`config.mk`:
```
export PLATFORM = asap7
export DESIGN_NAME = fetch_unit_flat
export DESIGN_NICKNAME = d
export VERILOG_FILES = /design/src/rtl/fetch_unit_if.sv /design/src/rtl/fetch_unit.sv /design/src/flat_wrapper.sv
export SDC_FILE = /design/constraint.sdc
export NUM_CORES = 1
export LEC_CHECK = 0
export ABC_AREA = 1
export ABC_CLOCK_PERIOD_IN_PS = 460
export BUFFER_PORTS_ARGS = -buffer_cell BUFx2_ASAP7_75t_R
export CAP_MARGIN = 20
export CORE_MARGIN = 0.75
export CORE_UTILIZATION = 30
export CORNER = TC
export DETAILED_ROUTE_END_ITERATION = 6
export HOLD_SLACK_MARGIN = 8.0
export PLACE_DENSITY_LB_ADDON = 0.2
export SLEW_MARGIN = 20
export SYNTH_ARGS = -nofsm -noshare
export SYNTH_HDL_FRONTEND = slang
export SYNTH_SLANG_ARGS = --single-unit
```
`constraint.sdc`:
```
# times in ps, capacitances in fF
create_clock -name clk -period 460 [get_ports clk]
set_input_delay 115 -clock clk [delete_from_list [all_inputs] [get_ports clk]]
set_output_delay 115 -clock clk [all_outputs]
set_load 5 [all_outputs]
```
`src/rtl/fetch_unit_if.sv`:
```
// Fetch-stage bus bundle: instruction-memory port, IF/ID handshake, redirect input, and status.
// The fetch unit takes the master side; memory, decode and branch logic take the slave side.
interface fetch_unit_if #(
    parameter int CNT_W = 16
);
    logic [31:0]      address;
    logic [31:0]      instr;
    logic             id_ready;
    logic             redirect;
    logic [31:0]      redirect_pc;
    logic             if_valid;
    logic [31:0]      if_instr;
    logic [31:0]      if_pc;
    logic             halted;
    logic [CNT_W-1:0] fetch_count;

    modport master (
        output address, if_valid, if_instr, if_pc, halted, fetch_count,
        input  instr, id_ready, redirect, redirect_pc
    );

    modport slave (
        input  address, if_valid, if_instr, if_pc, halted, fetch_count,
        output instr, id_ready, redirect, redirect_pc
    );
endinterface

```
`src/rtl/fetch_unit.sv`:
```
// Instruction-fetch stage: owns the pc, drives the memory address, and holds fetched words
// in a single-entry IF/ID register. Handles stalls, redirect with squash, and halt at program end.
module fetch_unit #(
    parameter logic [31:0] RESET_PC = 32'd0,
    parameter logic [31:0] PROG_END = 32'd20,
    parameter int          CNT_W    = 16
) (
    input  logic          clk,
    input  logic          reset,
    fetch_unit_if.master  bus
);
    logic [31:0]      pc;
    logic             if_valid;
    logic [31:0]      if_instr;
    logic [31:0]      if_pc;
    logic [CNT_W-1:0] fetch_count;

    logic can_fetch;
    logic slot_free;
    logic fire;

    // NOTE: continuous assigns carry only combinational decode; all state lives in one always_ff.
    assign can_fetch = (pc < PROG_END);
    assign slot_free = !if_valid || bus.id_ready;
    assign fire      = can_fetch && slot_free && !bus.redirect;

    // NOTE: sequential state uses non-blocking assignments so every register samples pre-edge values.
    always_ff @(posedge clk) begin
        if (reset) begin
            pc          <= RESET_PC;
            if_valid    <= 1'b0;
            if_instr    <= '0;
            if_pc       <= '0;
            fetch_count <= '0;
        end else if (bus.redirect) begin
            // Squash regardless of id_ready; target is forced word-aligned.
            pc       <= {bus.redirect_pc[31:2], 2'b00};
            if_valid <= 1'b0;
        end else if (fire) begin
            if_instr <= bus.instr;
            if_pc    <= pc;
            if_valid <= 1'b1;
            pc       <= pc + 32'd4;
            if (fetch_count != '1)
                fetch_count <= fetch_count + CNT_W'(1);
        end else if (if_valid && bus.id_ready) begin
            if_valid <= 1'b0;
        end
    end

    // Address comes straight from the register, so it only moves on a clock edge.
    assign bus.address     = pc;
    assign bus.if_valid    = if_valid;
    assign bus.if_instr    = if_instr;
    assign bus.if_pc       = if_pc;
    assign bus.fetch_count = fetch_count;
    assign bus.halted      = !can_fetch && !if_valid;
endmodule

```
`src/flat_wrapper.sv`:
```
// flat-port wrapper written by rule: the top's interface ports become plain ports
module fetch_unit_flat 
#(
    parameter logic [31:0] RESET_PC = 32'd0,
    parameter logic [31:0] PROG_END = 32'd20,
    parameter int          CNT_W    = 16
)
  (clk, reset, bus_address, bus_if_valid, bus_if_instr, bus_if_pc, bus_halted, bus_fetch_count, bus_instr, bus_id_ready, bus_redirect, bus_redirect_pc);
  fetch_unit_if #(.CNT_W(CNT_W)) bus_i ();
  input  logic clk;
  input  logic reset;
  output wire logic [$bits(bus_i.address)-1:0] bus_address;
  output wire logic [$bits(bus_i.if_valid)-1:0] bus_if_valid;
  output wire logic [$bits(bus_i.if_instr)-1:0] bus_if_instr;
  output wire logic [$bits(bus_i.if_pc)-1:0] bus_if_pc;
  output wire logic [$bits(bus_i.halted)-1:0] bus_halted;
  output wire logic [$bits(bus_i.fetch_count)-1:0] bus_fetch_count;
  input wire logic [$bits(bus_i.instr)-1:0] bus_instr;
  input wire logic [$bits(bus_i.id_ready)-1:0] bus_id_ready;
  input wire logic [$bits(bus_i.redirect)-1:0] bus_redirect;
  input wire logic [$bits(bus_i.redirect_pc)-1:0] bus_redirect_pc;
  assign bus_address = bus_i.address;
  assign bus_if_valid = bus_i.if_valid;
  assign bus_if_instr = bus_i.if_instr;
  assign bus_if_pc = bus_i.if_pc;
  assign bus_halted = bus_i.halted;
  assign bus_fetch_count = bus_i.fetch_count;
  assign bus_i.instr = bus_instr;
  assign bus_i.id_ready = bus_id_ready;
  assign bus_i.redirect = bus_redirect;
  assign bus_i.redirect_pc = bus_redirect_pc;
  fetch_unit #(.RESET_PC(RESET_PC), .PROG_END(PROG_END), .CNT_W(CNT_W)) u_core (.clk(clk), .reset(reset), .bus(bus_i));
endmodule
```
==> results of run 1 <==
## tightest hold or removal path: stages, from the launching register on
cell and delay [ps]:
DFFHQNx1 54, INVx1 10, AND3x1 16
## worst max-delay path by stage
| stage | slack [ps] | to | cells past startpoint | startpoint |
|---|---|---|---|---|
| after floorplan | 145 | u_core.bus.if_instr[0] | 7 | bus_redirect |
| after global placement | 73 | u_core.bus.address[2] | 8 | bus_id_ready |
| after detailed placement | 73 | u_core.bus.address[2] | 8 | bus_id_ready |
| after CTS | 53 | bus_halted | 7 | u_core.bus.address[2] |
| after global routing | 41 | bus_halted | 7 | u_core.bus.address[10] |
| final | 60 | bus_halted | 7 | u_core.bus.address[24] |
## cells by family after synthesis
kind of cell	count (synthesis)	share of synthesized area (%)
simple gates	231	28.2
buf+inv	154	10.9
flops	109	41.9
compound gates	105	15.4
xor+xnor	17	3.59
other cells	1	0.0576
## layer usage
layer  vias up  share of wire, %  GRT usage (%)
M5           2               4.0           2.14
M3         247                42           11.5
M4          83                11           3.27
M7           -                 0              0
M6           0                 0              0
M2        2557                43           14.4
M1        2160                 -              -
## placed cells by master, fill, tap and decap left out, types with 2 or more instances in the layout
master	instances
OAI21x1	16
NAND2x1	112
OA21x2	29
OR3x1	4
BUFx3	4
NAND3x1	3
INVx8	2
INVx2	3
TIELOx1	4
DFFHQNx1	109
INVx1	116
INVx6	2
NOR2x2	5
BUFx2	175
NOR3x1	2
XOR2x2	17
AO21x1	4
AND2x2	30
BUFx4	9
AND3x1	28
AOI21x1	55
NAND2x2	5
NOR2x1	40
## power groups by stage
stage	Clock, mW	Combinational (mW)	Sequential (mW)
2_1_floorplan	0	0.0452	0.301
3_3_place_gp	0	0.0623	0.302
3_5_place_dp	0	0.0623	0.302
4_1_cts	0.192	0.0625	0.289
5_1_grt	0.198	0.0648	0.289
6_report	0.186	0.0614	0.289
## final cells by class
class                           count  area (µm²)  area share, %
Inverter                          120        5.32           5.77
Clock buffer                       11        1.56           1.69
Tap cell                          116        3.38           3.67
Sequential cell                   109        31.8           34.5
Timing Repair Buffer              180        13.3           14.4
Multi-Input combinational cell    353        35.8           38.9
Tie cell                            4       0.175          0.190
Clock inverter                      5       0.875          0.949
## registers in the layout, indices dropped and copies added (netlist names)
| register | flops |
|---|---|
| u_core.bus.if_instr | 32 |
| u_core.bus.address | 30 |
| u_core.bus.if_pc | 30 |
| u_core.bus.fetch_count | 16 |
| u_core.bus.if_valid | 1 |
## metrics by stage
step	power [mW]	hold slack, ps
final	0.536	58.3
after global routing	0.552	56.7
after detailed placement	0.364	60.3
after global placement	0.364	60.1
after CTS	0.543	59.2
after floorplan	0.346	70.7
==> out/qor.csv, run 1 <==
metric,value,unit
drc,0,
combPwrFrac,11.5,%
start_util,30.5,%
cts_tree,done,
grt_pass1_vias,5067,
firstDrtPassIters,4,
pwr-share-seq,53.8,%
m4_length,166,µm
yosys-top-cells-area,"DFFHQNx1 (42%), NAND2x1 (13%), AOI21x1 (8.5%)",
maxCapViolCount,0,
m2_length,662,µm
post-cts-setup-buffers,0,
crit_slowest_cell,DFFHQNx1,
swShare,28.3,%
grt_max_degree,55,
setup_viol,0,
vias,5049,
fmax,2.50,GHz
diodes,0,
hp-class,reg -> reg,
place_inst,882,
final_util,37.1,%
crit_top_cell,NAND2x2,
coreArea,249,µm²
start_kind,register,
routed_wirelength,1540,µm
yosysSeqAreaShare,41.9,%
clock_path_buffers,2,
holdPathStages,2,
post-place-ws,73.1,ps
yosys_most_used_dff,DFFHQNx1,
wl_per_cell,1.72,µm
dr.first_iter.drc_count,105,
via_per_inst,5.62,
dieArea,303,µm²
gp_congestion,0.526,
syn_to_final_growth,21.4,%
critPathRequiredTime,345,ps
synth_seq_cells,109,
fill_cells,1297,
insertion_delay,71,ps
setup_slack,59.7,ps
clock-root-buffer,BUFx4,
synth_top_cell_by_area,DFFHQNx1,
ys_types,25,
holdPathEnd,u_core.bus.if_pc[26],
mappedNetlistArea,75.9,µm²
final_cells,898,
ys_async_sr_fraction,0,%
p_per_area,5820,mW/mm²
postSynthAreaPerCell,0.123,µm²
final_cell_area,92.2,µm²
ys.warnings.count,1,
grt_pass1_wl,2450,µm
slew_viol_final,0,
p_clk_share,34.7,%
placed_area,89.7,µm²
worst_r2r_endpoint,u_core.bus.address[4],
yosysMostFrequentCell,INVx1,
r2r_slack,101,ps
die_x,17.4,µm
final_nets,845,
netlist.area_leader.share,41.9,%
row_count,58,
track_usage,6.34,%
fin_skew,6.73,ps
max_stage_delay,71,ps
routed-wl-m3,651,µm
p_int,0.385,mW
post-route-period-util,87.0,%
fin_tns_setup,0,ps
crit_path_end_kind,output port,
layout-drive-gt1-share,36.8,%
rsz0062_at_grt,false,
p_leak,85.3,nW
dieHeight,17.4,µm
hold_viol_final,0,
crit_arrival,285,ps
vdd_ir_drop_max,1.74,mV
numPortBuffers,175,
maxSlewHeadroom,43.9,%
syn_inst,617,
clkTransAtPathRegs,41,ps
path_class,reg -> out,
overflow,0,
cpLargestDelayFamily,simple AND/OR/NAND/NOR gates,
ios,182,
min_from,u_core.bus.if_pc[26],
cts_buffers,9,
synth_common_cells,"INVx1 (117), NAND2x1 (112), DFFHQNx1 (109)",
postCtsHoldBufs,0,
dpl.hpwl,1100,µm
crit_path_cell_trace,NAND2x2 -> NOR2x1 -> NAND2x1 -> NOR2x2 -> NAND2x2 -> AND2x2 -> BUFx2,
reg2reg_depth,9,
crit_fanout,3,
r2r_start,u_core.bus.address[24],
postCtsResizedCells,0,
worst_pin_slew,180,ps
h-tree-depth,3,
switchingPower,0.151,mW
status,completed,
path_buf_inv,1,
postRouteAntennaNets,0,
fin_crit,400,ps
cts.sinks,109,
Note: power is estimated with default switching activity, not from simulation.
==> run 2: changes to the inputs <==
- CORE_UTILIZATION: 30 -> 57
- GPL_TIMING_DRIVEN: unset -> 0
==> run 2 against run 1 <==
Compared with the run above:
- total power shrank 0.95%
- count of clock-buffer cells in the layout grew 3
- maximum frequency grew 0.84%
- core utilization grew 34 points
- hold slack gained 1.1 ps
- die area shrank 44%
- clock power shrank 4%
==> out/qor.csv, run 2 (synthesis gave the netlist of run 1 again) <==
metric,value,unit,change
final_nets,872,,+3.2%
largest_reg_flops,32,,unchanged
clock_path_buffers,2,,unchanged
grt_pass1_wl,2310,µm,-5.4%
worst_pin_slew,89.4,ps,-90.1 ps
via_per_inst,5.86,,+4.1%
postCtsHoldBufs,0,,unchanged
start_kind,register,,
diodes,0,,unchanged
clock-root-buffer,BUFx4,,
final_cell_area,93.3,µm²,+1.2%
p_per_area,5690,mW/mm²,-2.1%
coreArea,130,µm²,-48%
grt_max_degree,18,,-67%
firstDrtPassIters,4,,unchanged
top_register,u_core.bus.if_instr,,
final_util,71.5,%,+34 points
maxCapViolCount,0,,unchanged
routed_wirelength,1440,µm,-6.9%
critPathRequiredTime,345,ps,about the same
hp-class,reg -> reg,,
row_count,42,,-28%
dieArea,170,µm²,-44%
dieHeight,13.0,µm,-25%
postRouteAntennaNets,0,,unchanged
insertion_delay,67,ps,-4 ps
crit_arrival,282,ps,-3 ps
hold_viol_final,0,,unchanged
vdd_ir_drop_max,2.73,mV,+57%
slew_viol_final,0,,unchanged
clkTransAtPathRegs,32,ps,-9 ps
gp_congestion,0.579,,+10%
vias,5229,,+3.6%
track_usage,10.7,%,+4.4 points
status,completed,,
grt_pass1_vias,5413,,+6.8%
cts.sinks,109,,unchanged
cts_buffers,9,,unchanged
postCtsResizedCells,0,,unchanged
ios,182,,unchanged
dr.first_iter.drc_count,68,,-35%
power,0.531,mW,-0.95%
rsz0062_at_grt,false,,
fin_tns_setup,0,ps,unchanged
cts_tree,done,,
fin_crit,397,ps,-3.35 ps
post-route-period-util,86.3,%,-0.73 points
fin_skew,4.92,ps,-1.81 ps
layout-drive-gt1-share,38.8,%,+2.0 points
crit_fanout,3,,unchanged
placed_area,91.1,µm²,+1.5%
m4_length,134,µm,-19%
m2_length,504,µm,-24%
h-tree-depth,3,,unchanged
crit_path_end_kind,output port,,
maxSlewHeadroom,72.1,%,+28 points
top_layer_used,M5,,
mostFrequentLayoutCells,"BUFx2 (199), INVx1 (117), NAND2x1 (112)",,
dpl.hpwl,1150,µm,+4.7%
post-cts-setup-buffers,0,,unchanged
routed-wl-m3,706,µm,+8.4%
hold_slack,59.5,ps,+1.13 ps
setup_viol,0,,unchanged
overflow,0,,unchanged
drc,0,,unchanged
syn_to_final_growth,22.9,%,
numPortBuffers,173,,-1.1%
p_leak,89.3,nW,+4.6%
die_x,13.0,µm,-25%
wl_per_cell,1.61,µm,-6.4%
fmax,2.52,GHz,+0.84%
start_util,58.2,%,+28 points
path_class,reg -> out,,
mostFrequentLayoutCell,BUFx2,,
-- run 2: cell count changes in the layout (fill, tap and decap cells not counted) --
cell / previous run / this run
INVx1: 116 / 117
INVx6: 2 / 1
INVx2: 3 / 2
INVx5: 0 / 1
INVx8: 2 / 0
BUFx10: 1 / 2
BUFx6f: 1 / 6
BUFx3: 4 / 3
BUFx2: 175 / 199
BUFx4f: 0 / 1
CKINVDCx6p67: 1 / 0
-- run 2: final cells by class --
cell class	instances	area [µm²]
fillers	711	37.2
well taps	84	2.45
repair buffers	173	12.6
flip-flops and latches	109	31.8
clock inverters	2	0.219
plain buffers	34	2.96
multi-input cells	353	35.8
clock buffers	14	1.95
inverters	120	5.31
tie cells	4	0.175
-- run 2: metal layers --
metal  global-route usage [%]  vias up
M4                       3.66      122
M1                          -     2214
M7                          0        -
M2                       21.3     2600
M5                       4.69        0
M3                       22.7      293
M6                          0        0
-- run 2: where the power goes --
part | switching [mW] | internal (mW)
Clock | 0.0936 | 0.0842
Sequential | 0.00541 | 0.284
Combinational | 0.0365 | 0.0276
-- run 2: worst paths after layout --
path / from / endpoint / slack [ps] / cells past startpoint
worst min-delay path: u_core.bus.if_pc[19] / u_core.bus.if_pc[19] / 59 / 2
worst max register to register: u_core.bus.address[24] / u_core.bus.address[19] / 141 / 9
worst max-delay path: u_core.bus.address[24] / bus_halted / 63 / 7
worst min register to register: u_core.bus.if_pc[19] / u_core.bus.if_pc[19] / 59 / 2
-- run 2: stage by stage --
step,setup slack (ps),std cells
detailed placement,112,877
finish,63.1,893
CTS,59.9,893
floorplan,145,620
global placement,116,877
global route,48.5,893
-- run 2: worst max-delay path: stages (launching register included) --
cell	delay, ps
DFFHQNx1	71
NAND2x2	21
NOR2x1	16
NAND2x1	20
NOR2x2	17
NAND2x2	18
AND2x2	23
BUFx2	27
==> run 3: changes to the inputs <==
==> constraint.sdc (replaced) <==
# times in ps, capacitances in fF
create_clock -name clk -period 460 [get_ports clk]
set_input_delay 46 -clock clk [delete_from_list [all_inputs] [get_ports clk]]
set_output_delay 46 -clock clk [all_outputs]
set_load 5 [all_outputs]
==> run 3 against run 2 <==
Compared with the run above:
- die area stayed put
- combinational power rose by 7.5%
- highest routed layer unchanged
- hold slack worse by 46 ps
- final cell count rose by 4.0%
- clock skew is 0.19 ps lower
- via count is 4.8% higher
- total power grew 0.95%
- core utilization rose by 2.0 points
- critical endpoint unchanged
- critical path depth unchanged
- design area up 2.8%
==> out/qor.csv, run 3 (synthesis gave the netlist of run 1 again) <==
metric,value,unit,change
status,completed,,
firstDrtPassIters,4,,unchanged
start_kind,register,,
drc,0,,unchanged
vdd_ir_drop_max,2.72,mV,-0.10%
insertion_delay,67,ps,about the same
p_per_area,5590,mW/mm²,-1.8%
cts.sinks,109,,unchanged
max_stage_delay,72,ps,about the same
worst_pin_slew,88.8,ps,-0.593 ps
path_class,reg -> out,,
top_register,u_core.bus.if_instr,,
post-cts-setup-buffers,0,,unchanged
gp_congestion,0.579,,unchanged
cpLargestDelayFamily,simple AND/OR/NAND/NOR gates,,
postRouteAntennaNets,0,,unchanged
crit_path_cell_trace,NAND2x2 -> NOR2x1 -> NAND2x1 -> NOR2x2 -> NAND2x2 -> AND2x2 -> BUFx2,,
setup_slack,132,ps,+68.9 ps
fin_crit,328,ps,-68.9 ps
slew_viol_final,0,,unchanged
critPathRequiredTime,414,ps,+69 ps
grt_pass1_wl,2400,µm,+3.8%
numPortBuffers,173,,unchanged
wl_per_cell,1.61,µm,+0.21%
cts_tree,done,,
ios,182,,unchanged
rsz0062_at_grt,false,,
layout-drive-gt1-share,41.4,%,+2.6 points
fmax,3.05,GHz,+21%
routed-wl-m3,746,µm,+5.7%
switchingPower,0.137,mW,+1.1%
setup_viol,0,,unchanged
diodes,0,,unchanged
clock-root-buffer,BUFx4,,
hold_slack,13.4,ps,-46.1 ps
grt_pass1_vias,5520,,+2.0%
h-tree-depth,3,,unchanged
maxCapViolCount,0,,unchanged
hold_viol_final,0,,unchanged
crit_path_end_kind,output port,,
syn_to_final_growth,26.3,%,
postCtsHoldBufs,36,,+36
maxSlewHeadroom,72.2,%,+0.19 points
post-route-period-util,71.3,%,-15 points
post-place-ws,146,ps,+34.1 ps
p_clk_share,33.2,%,-0.3 points
dr.first_iter.drc_count,69,,+1.5%
grt_max_degree,18,,unchanged
largest_reg_flops,32,,unchanged
p_leak,92.0,nW,+3.0%
cts_buffers,9,,unchanged
power,0.536,mW,+0.95%
mostFrequentLayoutCells,"BUFx2 (235), INVx1 (117), NAND2x1 (112)",,
fin_skew,4.73,ps,-0.192 ps
m2_length,522,µm,+3.6%
postCtsResizedCells,0,,unchanged
crit_slowest_cell,DFFHQNx1,,
dpl.hpwl,1150,µm,unchanged
p_int,0.399,mW,+0.88%
clkTransAtPathRegs,31,ps,about the same
pwr-share-seq,53.9,%,-0.5 points
swShare,25.6,%,+0.048 points
coreArea,130,µm²,unchanged
crit_arrival,282,ps,about the same
path_buf_inv,1,,unchanged
via_per_inst,5.90,,+0.76%
clock_path_buffers,2,,unchanged
vias,5481,,+4.8%
m4_length,129,µm,-3.7%
overflow,0,,unchanged
mostFrequentLayoutCell,BUFx2,,
row_count,42,,unchanged
final_nets,908,,+4.1%
fin_tns_setup,0,ps,unchanged
crit_top_cell,NAND2x2,,
combPwrFrac,12.9,%,+0.8 points
die_x,13.0,µm,unchanged
hp-class,in -> reg,,
track_usage,11.2,%,+0.45 points
crit_fanout,3,,unchanged
routed_wirelength,1500,µm,+4.2%
start_util,58.2,%,unchanged
dieArea,170,µm²,unchanged
dieHeight,13.0,µm,unchanged
==> run 3: cell count changes in the layout (fill, tap and decap cells not counted), sizes merged <==
cell / delta
BUF: +36
==> run 3: metal layers <==
layer  track usage (%)  share of wire, %
M7                   0                 0
M6                   0                 0
M5                5.00               6.5
M4                3.54               8.6
M3                23.7                50
M2                22.3                35
==> run 3: power by group through the flow <==
stage / logic [mW] / registers, mW / clock network, mW
floorplan: 0.0452 / 0.301 / 0
global placement: 0.0640 / 0.301 / 0
detailed placement: 0.0644 / 0.301 / 0
CTS: 0.0691 / 0.289 / 0.180
global route: 0.0718 / 0.289 / 0.188
finish: 0.0690 / 0.289 / 0.178
==> run 3: path summary, 6_finish.rpt <==
check | startpoint | to | cells past startpoint | slack, ps
setup / recovery | u_core.bus.address[24] | bus_halted | 7 | 132
hold / removal | bus_redirect_pc[17] | u_core.bus.address[17] | 3 | 13
setup reg to reg | u_core.bus.address[24] | u_core.bus.if_instr[12] | 12 | 138
hold reg to reg | u_core.bus.if_pc[19] | u_core.bus.if_pc[19] | 2 | 59
==> run 3: cell type report <==
cell class	instances	area (µm²)
Multi-Input combinational cell	353	35.8
Fill cell	685	34.5
Sequential cell	109	31.8
Timing Repair Buffer	209	15.2
Inverter	120	5.31
Buffer	34	2.96
Tap cell	84	2.45
Clock buffer	14	1.95
Clock inverter	2	0.219
Tie cell	4	0.175
==> run 3: metrics by stage <==
stage          area (µm²)  std cells  util (%)
2_1_floorplan        76.0        620         -
3_3_place_gp         91.1        877      69.8
3_5_place_dp         91.1        877      69.8
4_1_cts              95.9        929      73.5
5_1_grt              95.9        929      73.5
6_report             95.9        929      73.5
==> run 3: worst reg2reg max path, stage delays in order (launching register included) <==
cell      delay (ps)
DFFHQNx1          72
NAND2x2           21
NOR2x1            16
NAND2x1           20
NOR2x2            17
NAND2x2           19
NOR2x2            15
NAND2x2           24
INVx2             24
BUFx3             36
NAND2x1           23
AOI21x1           12
BUFx2             22
